--- config.mk ---
export PLATFORM = ihp-sg13g2
export DESIGN_NAME = mips_fetch_unit
export DESIGN_NICKNAME = d
export VERILOG_FILES = /design/src/rtl/mips_fetch_pkg.sv /design/src/rtl/mips_redirect_target.sv /design/src/rtl/mips_fetch_unit.sv
export SDC_FILE = /design/constraint.sdc
export NUM_CORES = 1
export LEC_CHECK = 0
export BUFFER_PORTS_ARGS = -buffer_cell sg13g2_buf_4
export CAP_MARGIN = 15
export CORE_MARGIN = 24
export CORE_UTILIZATION = 57
export DETAILED_ROUTE_END_ITERATION = 12
export GPL_TIMING_DRIVEN = 0
export PLACE_DENSITY = 0.88
export SLEW_MARGIN = 10
export SYNTH_ARGS = -nofsm -noshare
export SYNTH_HDL_FRONTEND = slang
export SYNTH_SLANG_ARGS = --single-unit
--- constraint.sdc ---
create_clock -name clk -period 2.3 [get_ports clk]
set_input_delay 0.345 -clock clk [delete_from_list [all_inputs] [get_ports clk]]
set_output_delay 0.345 -clock clk [all_outputs]
set_load 0.01 [all_outputs]
--- src/rtl/mips_fetch_pkg.sv ---
// mips_fetch_pkg
// Shared types and constants for the MIPS instruction-fetch front end:
//   fetch_state_e : fetch FSM states (REQ, WAIT, DROP)
//   RK_*          : redirect kind encodings driven by execute on redir_kind
//   NOP           : instruction value presented to decode after reset
package mips_fetch_pkg;

  typedef enum logic [1:0] {
    REQ  = 2'd0,
    WAIT = 2'd1,
    DROP = 2'd2
  } fetch_state_e;

  localparam logic [1:0] RK_SEQ    = 2'b00;
  localparam logic [1:0] RK_BRANCH = 2'b01;
  localparam logic [1:0] RK_JUMP   = 2'b10;
  localparam logic [1:0] RK_JR     = 2'b11;

  localparam logic [31:0] NOP = 32'h0000_0000;

endpackage

--- src/rtl/mips_redirect_target.sv ---
// mips_redirect_target
// Combinational redirect target computation, shared with the execute stage.
// Ports:
//   kind   in  2       RK_SEQ / RK_BRANCH / RK_JUMP / RK_JR
//   pc2    in  DATA_W  pc2 of the redirecting instruction
//   imm    in  DATA_W  branch offset, jump index in [25:0], or register value
//   target out DATA_W  next fetch address (wraps modulo 2^DATA_W)
module mips_redirect_target
  import mips_fetch_pkg::*;
#(
  parameter int DATA_W    = 32,
  parameter bit BYTE_ADDR = 1'b0
) (
  input  logic [1:0]        kind,
  input  logic [DATA_W-1:0] pc2,
  input  logic [DATA_W-1:0] imm,
  output logic [DATA_W-1:0] target
);

  localparam int SH = BYTE_ADDR ? 2 : 0;
  // Bits of pc2 replaced by the jump index (and its byte shift); the rest
  // are the region bits kept from pc2.
  localparam logic [DATA_W-1:0] JMASK = (DATA_W'(1) << (26 + SH)) - DATA_W'(1);

  logic [DATA_W-1:0] jump_idx;

  assign jump_idx = DATA_W'(imm[25:0]) << SH;

  always_comb begin
    target = pc2;
    unique case (kind)
      RK_SEQ:    target = pc2;
      RK_BRANCH: target = pc2 + (imm << SH);
      RK_JUMP:   target = (pc2 & ~JMASK) | jump_idx;
      RK_JR:     target = imm;
      default:   target = pc2;
    endcase
  end

endmodule

--- src/rtl/mips_fetch_unit.sv ---
// mips_fetch_unit
// Handshaked instruction-fetch front end: issues one fetch at a time to
// instruction memory, holds one instruction for decode with valid/ready
// backpressure, and applies branch/jump/JR/refetch redirects from execute,
// discarding any wrong-path response still in flight.
// Ports:
//   clk, rst                         clock, synchronous active-high reset
//   imem_req_valid/ready, imem_addr  fetch request channel
//   imem_rsp_valid, imem_rsp_data    fetch response (one per accepted request)
//   dec_valid/ready, dec_instr,
//   dec_pc, dec_pc2                  instruction slot towards decode
//   redir_valid/kind/pc2/imm         redirect from execute (highest priority)
//   fetch_count, drop_count          saturating delivered/discarded counters
//
// state | meaning
// REQ   | PC ready to issue; request raised when the decode slot frees up
// WAIT  | request accepted, response will be delivered to decode
// DROP  | request accepted on a dead path, response will be discarded
module mips_fetch_unit
  import mips_fetch_pkg::*;
#(
  parameter int                DATA_W    = 32,
  parameter bit                BYTE_ADDR = 1'b0,
  parameter logic [DATA_W-1:0] RESET_PC  = '0,
  parameter int                CNT_W     = 16
) (
  input  logic              clk,
  input  logic              rst,
  output logic              imem_req_valid,
  input  logic              imem_req_ready,
  output logic [DATA_W-1:0] imem_addr,
  input  logic              imem_rsp_valid,
  input  logic [31:0]       imem_rsp_data,
  output logic              dec_valid,
  input  logic              dec_ready,
  output logic [31:0]       dec_instr,
  output logic [DATA_W-1:0] dec_pc,
  output logic [DATA_W-1:0] dec_pc2,
  input  logic              redir_valid,
  input  logic [1:0]        redir_kind,
  input  logic [DATA_W-1:0] redir_pc2,
  input  logic [DATA_W-1:0] redir_imm,
  output logic [CNT_W-1:0]  fetch_count,
  output logic [CNT_W-1:0]  drop_count
);

  localparam logic [DATA_W-1:0] STEP = BYTE_ADDR ? DATA_W'(4) : DATA_W'(1);

  fetch_state_e      state;
  logic [DATA_W-1:0] pc_q;
  logic [DATA_W-1:0] req_pc_q;
  logic [DATA_W-1:0] redir_target;
  logic              slot_free;
  logic              req_fire;

  mips_redirect_target #(
    .DATA_W   (DATA_W),
    .BYTE_ADDR(BYTE_ADDR)
  ) u_target (
    .kind  (redir_kind),
    .pc2   (redir_pc2),
    .imm   (redir_imm),
    .target(redir_target)
  );

  // Only fetch when the instruction we would return has somewhere to land.
  assign slot_free      = !dec_valid || dec_ready;
  assign imem_req_valid = !rst && (state == REQ) && slot_free;
  assign imem_addr      = pc_q;
  assign req_fire       = imem_req_valid && imem_req_ready;

  always_ff @(posedge clk) begin
    if (rst) begin
      state       <= REQ;
      pc_q        <= RESET_PC;
      req_pc_q    <= RESET_PC;
      dec_valid   <= 1'b0;
      dec_instr   <= NOP;
      dec_pc      <= '0;
      dec_pc2     <= '0;
      fetch_count <= '0;
      drop_count  <= '0;
    end else begin
      if (dec_valid && dec_ready)
        dec_valid <= 1'b0;

      if (redir_valid) begin
        pc_q      <= redir_target;
        dec_valid <= 1'b0;
        unique case (state)
          REQ: if (req_fire) state <= DROP;
          // A response in the redirect cycle belongs to the old path; once
          // it is gone nothing is outstanding, so fetch can restart at once.
          // Without one, the in-flight fetch still has to be absorbed.
          WAIT, DROP: begin
            if (imem_rsp_valid) begin
              if (drop_count != '1) drop_count <= drop_count + CNT_W'(1);
              state <= REQ;
            end else begin
              state <= DROP;
            end
          end
          default: state <= REQ;
        endcase
      end else begin
        unique case (state)
          REQ: begin
            if (req_fire) begin
              req_pc_q <= pc_q;
              pc_q     <= pc_q + STEP;
              state    <= WAIT;
            end
          end
          WAIT: begin
            if (imem_rsp_valid) begin
              dec_valid <= 1'b1;
              dec_instr <= imem_rsp_data;
              dec_pc    <= req_pc_q;
              dec_pc2   <= req_pc_q + STEP;
              if (fetch_count != '1) fetch_count <= fetch_count + CNT_W'(1);
              state <= REQ;
            end
          end
          DROP: begin
            if (imem_rsp_valid) begin
              if (drop_count != '1) drop_count <= drop_count + CNT_W'(1);
              state <= REQ;
            end
          end
          default: state <= REQ;
        endcase
      end
    end
  end

endmodule

After elaboration in Yosys (flattened, before gate mapping)
Index checks and enable logic that the tools add are counted.
{"block": "totals", "ff_bits": 195, "out_inout_bits": 162, "inputBits": 104}
{"block": "classes", "addsub": 5, "n_mux": 19, "eq_ne": 10, "bitwise": 2, "n_reduce_logical": 20}
{"cell": "one-hot mux 32 bit (4 select lines)", "n": 1}
{"cell": "two-way mux 32 bit", "n": 3}
{"cell": "two-way mux 16 bit", "n": 5}
{"cell": "adder 32 x 1 -> 32 bit, second input constant", "n": 2}
{"cell": "adder 16 x 1 -> 16 bit, second input constant", "n": 2}
{"cell": "adder 32 bit", "n": 1}
{"cell": "inequality test 16 bit, second input constant", "n": 2}
{"cell": "bitwise OR 32 x 26 -> 32 bit", "n": 1}
{"cell": "two-way mux 2 bit", "n": 5}
{"cell": "one-hot mux 2 bit (2 select lines)", "n": 2}
{"cell": "== test 2 bit, second input constant", "n": 3}
{"cell": "AND reduction 2 bit", "n": 3}
{"cell": "AND reduction 3 bit", "n": 2}
{"cell": "nonzero test 2 bit", "n": 3}
{"cell": "== test 2 x 1 -> 1 bit, second input constant", "n": 2}
{"cell": "logical AND 1 bit", "n": 4}
{"cell": "zero test 2 bit", "n": 2}
{"cell": "inequality test 2 bit, second input constant", "n": 2}
{"cell": "AND reduction 4 bit", "n": 1}
{"cell": "OR reduction 2 bit", "n": 2}
{"cell": "two-way mux 1 bit", "n": 3}
{"cell": "inequality test 3 x 1 -> 1 bit, second input constant", "n": 1}
{"cell": "zero test 1 bit", "n": 2}
{"cell": "logical OR 1 bit", "n": 1}
{"cell": "inverter 1 bit", "n": 1}

Longest topological paths before layout
Gate-level depths: netlist of the first run.
{"block": "depth", "word_depth": 7, "ltp_mapped": 16, "mapped_depth_nobuf": 11}

Cells and area by module
From an unflattened synthesis of the first run, not the netlist that was laid out.
{"block": "unflattened", "hier_cells": 1649, "hier_area_um2": 23093.2}
{"mod": "mips_fetch_unit", "area_per_inst_um2": 18096.8, "instances": 1, "seq_area_each_um2": 9552.8, "cells_each": 1115}
{"mod": "mips_redirect_target", "area_per_inst_um2": 4996.4, "instances": 1, "seq_area_each_um2": 0.0, "cells_each": 534}

Least setup slack after synthesis of the first run
No wires, ideal clock.
{"block": "synth_timing", "path_kind": "in2reg", "from": "input port redir_imm[3]", "to": "register pc_q[16] (netlist: imem_addr[16])", "arrival_time_ns": 1.947, "n_path_buf": 2, "path_stages": 13, "required_ns": 2.172, "setup_slack_ns": 0.225, "cell_sequence": "buf_1 > xor2_1 > nand4_1 > nor4_1 > nor4_2 > o21ai_1 > nand3_1 > a21oi_2 > o21ai_1 > buf_2 > o21ai_1 > mux2_1 > o21ai_1"}
{"block": "synth_between", "elab_chain_cells": 3}
{"item": "from (decl)", "line": "mips_fetch_unit.sv:42", "source": "input logic [DATA_W-1:0] redir_imm,"}
{"item": "adder 32 bit", "line": "mips_redirect_target.sv:33", "source": "RK_BRANCH: target = pc2 + (imm << SH);"}
{"item": "one-hot mux 32 bit (4 select lines)", "line": "mips_redirect_target.sv:31", "source": "unique case (kind)"}
{"item": "two-way mux 32 bit", "line": "mips_fetch_unit.sv:87", "source": "if (redir_valid) begin"}
{"item": "to (signal assigned)", "line": "mips_fetch_unit.sv:88", "source": "pc_q <= redir_target;"}
{"item": "to (signal assigned)", "line": "mips_fetch_unit.sv:110", "source": "pc_q <= pc_q + STEP;"}
{"item": "to (decl)", "line": "mips_fetch_unit.sv:50", "source": "logic [DATA_W-1:0] pc_q;"}
No other way between the ends.
A chain may end at the register's enable or synchronous reset.

Final worst setup path of the first run
{"block": "layout_timing", "from": "register pc_q[8] (netlist: imem_addr[8])", "to": "register pc_q[30] (netlist: imem_addr[30])"}
{"block": "layout_between", "elab_chain_cells": 4}
{"item": "adder 32 x 1 -> 32 bit", "line": "mips_fetch_unit.sv:110"}
{"item": "two-way mux 32 bit", "line": "mips_fetch_unit.sv:108", "source": "if (req_fire) begin"}
{"item": "two-way mux 32 bit", "line": "mips_fetch_unit.sv:106", "source": "unique case (state)"}
{"item": "two-way mux 32 bit", "line": "mips_fetch_unit.sv:87"}
No other way between the ends. The select of a mux whose other input is x is not followed.

==> results of run 1 <==
[worst register-to-register path, stage delays in order, from the launching register on]
cell and delay, ns:
dfrbpq_1 0.21, buf_2 0.13, and4_1 0.18, nand4_1 0.22
nor4_2 0.24, nand4_1 0.15, buf_2 0.13, nor3_2 0.13
and3_1 0.17, and2_1 0.14, nand2_1 0.08, xnor2_1 0.11
a221oi_1 0.17, nand2_1 0.07
[state kept, by name, summed over array words and instances (netlist names)]
name and flops:
dec_instr 32, dec_pc2 32, dec_pc 32, imem_addr 32, req_pc_q 32, drop_count 16
fetch_count 16, state 2, dec_valid 1
[final cells by class]
type,instances,share of cell area (%)
Clock buffer,49,5.087
Clock inverter,3,0.05523
Sequential cell,195,32.32
Multi-Input combinational cell,1224,38.68
Inverter,50,0.9267
Timing Repair Buffer,325,13.43
Tie cell,195,4.787
Buffer,156,4.713
[Yosys cell counts, types with 10 or more instances]
cell / count / area (sq um)
a22oi_1: 26 / 282.1
nand2b_1: 17 / 154.2
mux2_1: 14 / 254.0
nor4_1: 16 / 174.2
a221oi_1: 19 / 275.8
xor2_1: 47 / 682.2
or2_1: 20 / 181.4
nand3_1: 65 / 589.7
a21oi_1: 180 / 1633
buf_1: 131 / 950.7
nor2b_1: 25 / 226.8
xnor2_1: 47 / 682.2
nand3b_1: 11 / 139.7
inv_1: 49 / 266.7
o21ai_1: 102 / 925.3
nand4_1: 26 / 283.0
nor3_1: 55 / 499.0
dfrbpq_1: 195 / 9553
buf_4: 10 / 145.2
buf_8: 11 / 259.5
nor2_1: 177 / 1285
and2_1: 31 / 281.2
a21o_1: 14 / 177.8
and4_1: 11 / 159.7
nand2_1: 289 / 2097
and3_1: 16 / 203.2
[metrics by stage]
| stage | utilization, % | TNS [ns] | setup WS [ns] | area (sq um) |
|---|---|---|---|---|
| finish | 75.51 | 0 | 0.04251 | 29570 |
| global route | 75.51 | -0.1578 | -0.09058 | 29570 |
| CTS | 75.13 | 0 | 0.001512 | 29420 |
| detailed placement | 71.20 | -2.499 | -0.3504 | 27880 |
| global placement | 69.62 | -0.9614 | -0.1242 | 27260 |
| floorplan | - | 0 | 0.2250 | 24070 |
[power by group through the flow]
stage / clock (mW) / sequential, mW / combinational, mW
6_report: 3.12 / 4.73 / 0.876
5_1_grt: 3.27 / 4.73 / 0.951
4_1_cts: 3.13 / 4.73 / 0.847
3_5_place_dp: 0 / 4.77 / 0.841
3_3_place_gp: 0 / 4.77 / 0.782
2_1_floorplan: 0 / 4.76 / 0.506
[worst paths after layout]
kind | depth (start not counted) | slack [ns] | to | startpoint
max | 13 | 0.04 | imem_addr[30] | imem_addr[8]
min | 3 | 0.14 | dec_instr[18] | imem_rsp_data[18]
max reg2reg | 13 | 0.04 | imem_addr[30] | imem_addr[8]
min reg2reg | 2 | 0.30 | dec_pc[5] | dec_pc[5]
[layer usage]
layer,up-vias,part of all wire (%)
Metal5,-,0.14
Metal4,8,8.2
Metal3,686,43
Metal2,6199,49
Metal1,6571,-
[kinds of logic (layout without fill, tap and decap cells)]
logic type / Yosys count / in the layout
AND/OR/NAND/NOR: 773 / 773
other: 1 / 195
buffers and inverters: 207 / 583
flip-flops: 195 / 195
multiplexers: 14 / 14
XOR/XNOR: 94 / 94
AO/OA/AOI/OAI: 343 / 343
[what timing repair did]
action	in CTS	in global routing
endpoints found under the hold margin	0	0
resized for setup	0	3
endpoints found under the setup margin	1	10
setup buffers	2	18
pin swaps	3	9
==> metrics.md, run 1 <==
| Metric | Value |
|---|---|
| Detailed placer's ending HPWL | 49620 um |
| Wl on Metal2 | 30720 um |
| Slew Viols, Final | 0 |
| Worst VDD drop | 6.191 mV |
| Leak | 813.1 nW |
| Comb pwr share | 10.0% |
| Initial antenna violation count | 0 |
| Total gr overflow | 0 |
| Slowest cell on crit path | nor4_2 |
| WP buf/inv | 2 |
| RePlAce Congestion | 0.6005 |
| Worst-skew pair later-pin latency | 0.39 ns |
| DIE AREA | 0.06120 sq mm |
| Setup violators final | 0 |
| WHS | 0.1411 ns |
| CP Launch Type | register |
| WL final | 62820 um |
| Grt Metal4 use | 0.8735% |
| Metal3 Usage GRT | 19.83% |
| Worst Skew | 0.02080 ns |
| Vias in the first global route | 12610 |
| Die Wd | 247.4 um |
| Drt initial violations | 947 |
| Psw | 1.626 mW |
| TritonCTS clock tree | built |
| Detailed-route via count | 13460 |
| Routed WL per cell | 28.59 um |
| P per Cell Area | 295.1 mW/mm^2 |
| Area share of xor/xnor cells in the synthesized design | 6.022% |
| CTS hold repair buffers | 0 |
| Worst Path Class, Setup | register to register |
| Main combinational cell family by area after synthesis | simple AND/OR/NAND/NOR gates |
| Actual slew at the worst max-slew pin | 0.5256 ns |
| Int Power | 7.099 mW |
| Mapped Avg Cell Area | 13.93 sq um |
| Tmin final | 2.257 ns |
| Crit path DAT | 2.51 ns |
| # diodes | 0 |
| Number of max-cap violations | 0 |
| Port Buffers | 220 |
| Crit-path max FO | 6 |
| Crit path cell chain | buf_2 -> and4_1 -> nand4_1 -> nor4_2 -> nand4_1 -> buf_2 -> nor3_2 -> and3_1 -> and2_1 -> nand2_1 -> xnor2_1 -> a221oi_1 -> nand2_1 |
| Max-fanout violation count | 1 |
| Tot Pwr | 8.726 mW |
| GR peak layer | Metal2 |
| # Taps | 0 |
| Yosys cell types | 36 |
| IO Count | 266 |
| Post-DRT Antenna Nets | 0 |
| Crit share post-route | 98.15% |
| Drt drc | 0 |
| Global-route wire length before repair | 92790 um |
| Core area | 0.03915 sq mm |
| Pin count of the biggest net entering global routing | 17 |
| Simple-gate share of the synthesized area | 28.61% |
| Gate Count Post-Synth | 1627 |
| Failing checks | max-fanout violations |
| Family with the most delay on the worst path | simple AND/OR/NAND/NOR gates |
| Final cell count without fillers | 2197 |
| Die Ht | 247.4 um |
| Initial core utilization | 57.87% |
| Register Area | 0.009556 sq mm |
| Share of cells above drive strength 1 | 14.25% |
| Commonest non-fill, non-tap cell in the layout | nand2_1 |
| Clock sink count | 195 |
| Tot GR Track Use | 13.15% |
| Filler instances | 1698 |
| Worst Hold Class | input port to register |
| Root Buffer | buf_8 |
| Via density | 6.128 |
| Max incr delay on CP | 0.24 ns |
| # H-tree levels | 5 |
| Post-synthesis mux area share | 1.121% |
| Max Fclk | 443.0 MHz |
| Clock Power Share | 35.7% |
| Metal3 wire length | 26880 um |
| Num CTS Buffers | 49 |
| Metal4 WL post-DR | 5127 um |
| CP Capture Type | register |
| Slew headroom | 79.04% |
| Post-synthesis register bit count | 195 |
| Syn-to-layout area delta | 30.47% |
| WP data required | 2.55 ns |
| Status | finished with violations |
| Clock transition at path regs | 0.03 ns |
| Switch share | 18.63% |
| Final Hold Fails | 0 |
| Most frequent cells in the layout | nand2_1, buf_4, buf_1, tiehi, dfrbpq_1 |
| Layout Nets | 2300 |
| Compound-cell area share of the yosys netlist | 14.67% |
| Part of the Yosys area used for sequential elements | 42.16% |
| RSZ-0062 raised after global routing | true |
| Reg power frac | 54.2% |
| CTS max path bufs | 3 |
| Footprint of the multi-input gates | 0.01144 sq mm |
| Synth Cell Area | 0.02266 sq mm |
| Post-Place Cells | 2126 |
| Grt Metal2 use | 33.43% |
| Top FF cell, synth | dfrbpq_1 |
| Yosys warns | 1 |
| TritonRoute pass-1 iters | 5 |
| Row cnt | 52 |
Note: power is estimated with default switching activity, not from simulation.
==> run 2: changes to the inputs <==
--- a/config.mk
+++ b/config.mk
@@ -7,8 +7,10 @@
 export LEC_CHECK = 0
 export BUFFER_PORTS_ARGS = -buffer_cell sg13g2_buf_4
 export CAP_MARGIN = 15
+export CELL_PAD_IN_SITES_DETAIL_PLACEMENT = 0
+export CELL_PAD_IN_SITES_GLOBAL_PLACEMENT = 1
 export CORE_MARGIN = 24
-export CORE_UTILIZATION = 57
+export CORE_UTILIZATION = 44
 export DETAILED_ROUTE_END_ITERATION = 12
 export GPL_TIMING_DRIVEN = 0
 export PLACE_DENSITY = 0.88
==> run 2 against run 1 <==
Net effect: the flow still finishes with violations (max-fanout violations); highest routed layer is now Metal4; wire length down 0.78%; critical endpoint is now imem_addr[10]; sequential cell count stayed put; hold slack got worse by 0.012 ns; critical path type is now input port to register; setup slack improved by 0.066 ns.
==> metrics.md, run 2 (same netlist as run 1, synthesis figures left out) <==
| Metric | Value |
|---|---|
| Status | finished with violations |
| Failing checks | max-fanout violations |
| CTS max path bufs | 3 |
| Post-place setup slack | -0.3594 ns |
| Design Area, Final | 0.02953 sq mm |
| Leak | 1475 nW |
| WL final | 62330 um |
| CP dominant cell by count | buf_1 |
| Most frequent cells in the layout | nand2_1, buf_4, buf_1, tiehi, dfrbpq_1 |
| Clock transition at path regs | 0.03 ns |
| Post-DRT Antenna Nets | 0 |
| RSZ-0062 raised after global routing | false |
| Row cnt | 59 |
| Final Hold Fails | 0 |
| Crit share post-route | 95.29% |
| Post-route setup TNS | 0 ns |
| Initial core utilization | 44.85% |
| IO Count | 266 |
| Share of cells above drive strength 1 | 14.29% |
| Setup violators final | 0 |
| Max Fclk | 456.3 MHz |
| Layout Nets | 2294 |
| Family with the most delay on the worst path | buffers and inverters |
| Worst-skew pair later-pin latency | 0.39 ns |
| Via density | 5.807 |
| RePlAce Congestion | 0.5842 |
| P per Cell Area | 295.5 mW/mm^2 |
| Worst Skew | 0.02060 ns |
| # H-tree levels | 5 |
| # Taps | 0 |
| Crit path DAT | 2.44 ns |
| Tot Pwr | 8.726 mW |
| Global-route wire length before repair | 92380 um |
| Routed WL per cell | 28.45 um |
| Clock sink count | 195 |
| Die Wd | 274.9 um |
| # diodes | 0 |
| CP Capture Type | register |
| Worst VDD drop | 11.89 mV |
| Final Util | 58.44% |
| CTS hold repair buffers | 0 |
| Crit path cell chain | buf_1 -> buf_1 -> buf_1 -> buf_1 -> buf_1 -> buf_1 -> buf_1 -> buf_1 -> a22oi_1 -> a21oi_1 -> nor2_1 |
| CP Launch Type | input port |
| Num CTS Buffers | 49 |
| Slew Viols, Final | 0 |
| Area post-placement | 0.02788 sq mm |
| Port Buffers | 220 |
| Commonest non-fill, non-tap cell in the layout | nand2_1 |
| Actual slew at the worst max-slew pin | 0.6099 ns |
| Final cell count without fillers | 2191 |
| Core area | 0.05053 sq mm |
| Max-fanout violation count | 1 |
| Slew headroom | 75.68% |
| Crit-path max FO | 8 |
| Drt initial violations | 640 |
| Syn-to-layout area delta | 30.31% |
| Worst Setup Slack, final | 0.1084 ns |
| Vias in the first global route | 12720 |
| WHS | 0.1287 ns |
| Post-Place Cells | 2126 |
| Die Ht | 274.9 um |
| DIE AREA | 0.07559 sq mm |
| Root Buffer | buf_8 |
| Drt drc | 0 |
| Detailed-route via count | 12720 |
| Worst Hold Class | input port to register |
| Pin count of the biggest net entering global routing | 17 |
| Total gr overflow | 0 |
| Number of max-cap violations | 0 |
| Tmin final | 2.192 ns |
| TritonCTS clock tree | built |
| Worst Path Class, Setup | input port to register |
| Initial antenna violation count | 0 |
| Slowest cell on crit path | buf_1 |
| Max incr delay on CP | 0.28 ns |
| WP data required | 2.55 ns |
| Detailed placer's ending HPWL | 51360 um |
| WP buf/inv | 8 |
| TritonRoute pass-1 iters | 5 |
| Tot GR Track Use | 10.60% |
==> run 2: cell types whose count changed in the layout (fill, tap and decap cells not counted) <==
cell / change
nor4_2: -1
buf_1: -8
nor4_1: +1
dfrbpq_1: +1
buf_4: +3
buf_2: -1
dfrbpq_2: -1
==> run 2: report_power, final <==
group	internal (mW)	switching [mW]	total, mW
Combinational	0.353	0.516	0.869
Clock	2.07	1.06	3.13
Sequential	4.68	0.0537	4.73
==> run 2: routing by layer <==
layer	vias to the layer above	wire (um)	share of wire, %	global-route usage, %
Metal1	6558	-	-	-
Metal2	5827	31590	51	25.66
Metal4	0	2622	4.2	0.4789
Metal3	339	28120	45	17.15
Metal5	-	0	0	0
==> run 2: timing repair <==
action / 4_1_cts / 5_1_grt
pin swaps: 3 / 8
hold endpoints to repair: 0 / 0
setup endpoints to repair: 3 / 5
resized for setup: 0 / 3
setup buffers: 3 / 11
==> run 2: final timing paths <==
| check | startpoint | end | slack (ns) | cells after the start |
|---|---|---|---|---|
| hold / removal | imem_rsp_data[26] | dec_instr[26] | 0.13 | 3 |
| hold reg to reg | dec_instr[26] | dec_instr[26] | 0.30 | 2 |
| setup reg to reg | imem_addr[8] | imem_addr[30] | 0.19 | 14 |
| setup / recovery | redir_kind[1] | imem_addr[10] | 0.11 | 11 |
==> run 2: worst register-to-register path, delay by kind of cell, from the launching register on <==
family / cells / stage delay (ns)
and+or+nand+nor: 9 / 1.16
buffers and inverters: 3 / 0.35
AOI/OAI and AO/OA: 1 / 0.16
xor gates and xnor gates: 1 / 0.11
DFF: 1 / 0.20
==> run 2: layout make-up <==
cell class                      instances  area, sq um
Clock inverter                          3        16.33
Tie cell                              195         1415
Multi-Input combinational cell       1224        11430
Timing Repair Buffer                  319         3941
Buffer                                156         1399
Inverter                               50        274.0
Sequential cell                       195         9555
Fill cell                            2841        21000
Clock buffer                           49         1504
==> run 3: changes to the inputs <==
--- a/config.mk
+++ b/config.mk
@@ -14,6 +14,7 @@
 export DETAILED_ROUTE_END_ITERATION = 12
 export GPL_TIMING_DRIVEN = 0
 export PLACE_DENSITY = 0.88
+export REMOVE_ABC_BUFFERS = 1
 export SLEW_MARGIN = 10
 export SYNTH_ARGS = -nofsm -noshare
 export SYNTH_HDL_FRONTEND = slang
==> run 3 against run 2 <==
Net effect: the flow still finishes with violations (max-fanout violations); sequential share of layout area is 0.44 points higher; hold slack better by 0.0044 ns; register-to-register slack hardly changed; global-route usage fell by 0.91 points; setup slack better by 0.016 ns; sequential power barely moved; clock skew up 0.0014 ns; via count is 3.8% lower.
==> metrics.md, run 3 (same netlist as run 1, synthesis figures left out) <==
| Metric | Value |
|---|---|
| Status | finished with violations |
| Failing checks | max-fanout violations |
| Initial antenna violation count | 0 |
| TritonRoute pass-1 iters | 4 |
| Slew Viols, Final | 0 |
| Via density | 5.758 |
| Slowest cell on crit path | and3_2 |
| Tot GR Track Use | 9.689% |
| Most frequent cells in the layout | nand2_1, buf_4, dfrbpq_1, tiehi, a21oi_1 |
| Worst VDD drop | 10.86 mV |
| IO Count | 266 |
| CTS hold repair buffers | 0 |
| Port Buffers | 265 |
| Final Hold Fails | 0 |
| Pin count of the biggest net entering global routing | 17 |
| DIE AREA | 0.07559 sq mm |
| Vias in the first global route | 12430 |
| Int Power | 7.098 mW |
| CP Capture Type | register |
| Register Area | 0.009553 sq mm |
| Comb pwr share | 9.6% |
| Worst-skew pair later-pin latency | 0.38 ns |
| Crit-path max FO | 8 |
| Post-DRT Antenna Nets | 0 |
| Clock transition at path regs | 0.03 ns |
| RSZ-0062 raised after global routing | true |
| Actual slew at the worst max-slew pin | 0.6111 ns |
| Crit path DAT | 2.42 ns |
| WHS Path Cells | 3 |
| Share of cells above drive strength 1 | 15.95% |
| Worst Skew | 0.02204 ns |
| Worst Hold Class | input port to register |
| Drt initial violations | 701 |
| Setup violators final | 0 |
| Leak | 1503 nW |
| Num CTS Buffers | 49 |
| Footprint of the multi-input gates | 0.01144 sq mm |
| CP dominant cell by count | buf_2 |
| Switch share | 18.27% |
| Crit share post-route | 94.59% |
| Global-route wire length before repair | 86910 um |
| Root Buffer | buf_8 |
| # H-tree levels | 5 |
| RePlAce Congestion | 0.5720 |
| Routed WL per cell | 26.65 um |
| Initial core utilization | 44.85% |
| Max Fclk | 459.6 MHz |
| Core area | 0.05053 sq mm |
| Die Wd | 274.9 um |
| R2R cell count | 12 |
| Tmin final | 2.176 ns |
| Number of max-cap violations | 0 |
| Detailed-route via count | 12240 |
| Filler instances | 2817 |
| Syn-to-layout area delta | 28.53% |
| Detailed placer's ending HPWL | 45480 um |
| Psw | 1.587 mW |
| Clock sink count | 195 |
| P per Cell Area | 298.2 mW/mm^2 |
| Drt drc | 0 |
| Crit path cell chain | buf_4 -> buf_2 -> buf_2 -> inv_1 -> buf_1 -> buf_2 -> nand3_1 -> buf_4 -> buf_1 -> a21oi_2 -> and3_2 -> nor2b_2 -> nor2b_2 -> nand3_1 -> a221oi_1 |
| Clock Power Share | 35.9% |
| # diodes | 0 |
| Row cnt | 59 |
| Worst Setup Slack, final | 0.1244 ns |
| Tot Pwr | 8.686 mW |
| Design Area, Final | 0.02912 sq mm |
| WL final | 56640 um |
| CTS max path bufs | 3 |
| Max incr delay on CP | 0.22 ns |
| Max-fanout violation count | 1 |
| CP Launch Type | input port |
| Post-place setup slack | -1.192 ns |
| Post-route setup TNS | 0 ns |
| Die Ht | 274.9 um |
| Slew headroom | 75.63% |
| # Taps | 0 |
| Commonest non-fill, non-tap cell in the layout | nand2_1 |
| Reg power frac | 54.5% |
| Layout Nets | 2228 |
| Area post-placement | 0.02746 sq mm |
| Final Util | 57.64% |
| Worst Path Class, Setup | input port to register |
| Total gr overflow | 0 |
| WP data required | 2.54 ns |
| TritonCTS clock tree | built |
## run 3: cell count changes in the layout (fill, tap and decap cells not counted), sizes merged
| cell | change |
|---|---|
| buf | -66 |
## run 3: final cells by class
class | instances | share of cell area (%)
tie | 195 | 4.859
clock inverter | 3 | 0.05607
clock buffer | 49 | 5.164
timing repair buffer | 409 | 16.90
sequential | 195 | 32.80
inverter | 50 | 0.9532
multi-input combinational | 1224 | 39.27
## run 3: path summary, 6_finish.rpt
check / endpoint / startpoint / slack [ns]
worst max-delay path: fetch_count[12] / redir_valid / 0.12
worst min-delay path: dec_instr[0] / imem_rsp_data[0] / 0.13
worst max register to register: imem_addr[30] / imem_addr[8] / 0.18
worst min register to register: dec_instr[17] / dec_instr[17] / 0.30
## run 3: stage by stage
step / instances / hold slack [ns]
finish: 2125 / 0.1330
global route: 2125 / 0.06162
CTS: 2118 / 0.1081
detailed placement: 2059 / 0.2930
global placement: 1929 / 0.2890
floorplan: 1664 / 0.2764
## run 3: layer usage
metal	vias up	part of all wire, %	GRT usage (%)	routed length, um
Metal5	-	0.018	0	10
Metal2	5587	53	23.94	29920
Metal3	243	44	15.29	25060
Metal4	2	2.9	0.4508	1643
Metal1	6404	-	-	-
## run 3: critical path: cells and delay by family
family | cells | cell delay, ns
AOI/OAI and AO/OA | 2 | 0.29
buffers and inverters | 8 | 0.98
and+or+nand+nor | 5 | 0.79
## run 3: power by group through the flow
stage               Sequential, mW  Clock, mW  Combinational, mW
floorplan                     4.77          0              0.389
global placement              4.77          0              0.762
detailed placement            4.78          0              0.815
CTS                           4.73       3.17              0.819
global route                  4.74       3.32              0.922
finish                        4.73       3.12              0.831
## run 3: repair_timing
item	CTS	global route
setup buffers	9	8
resized for setup	7	3
endpoints found under the setup margin	51	15
pin swaps	7	5
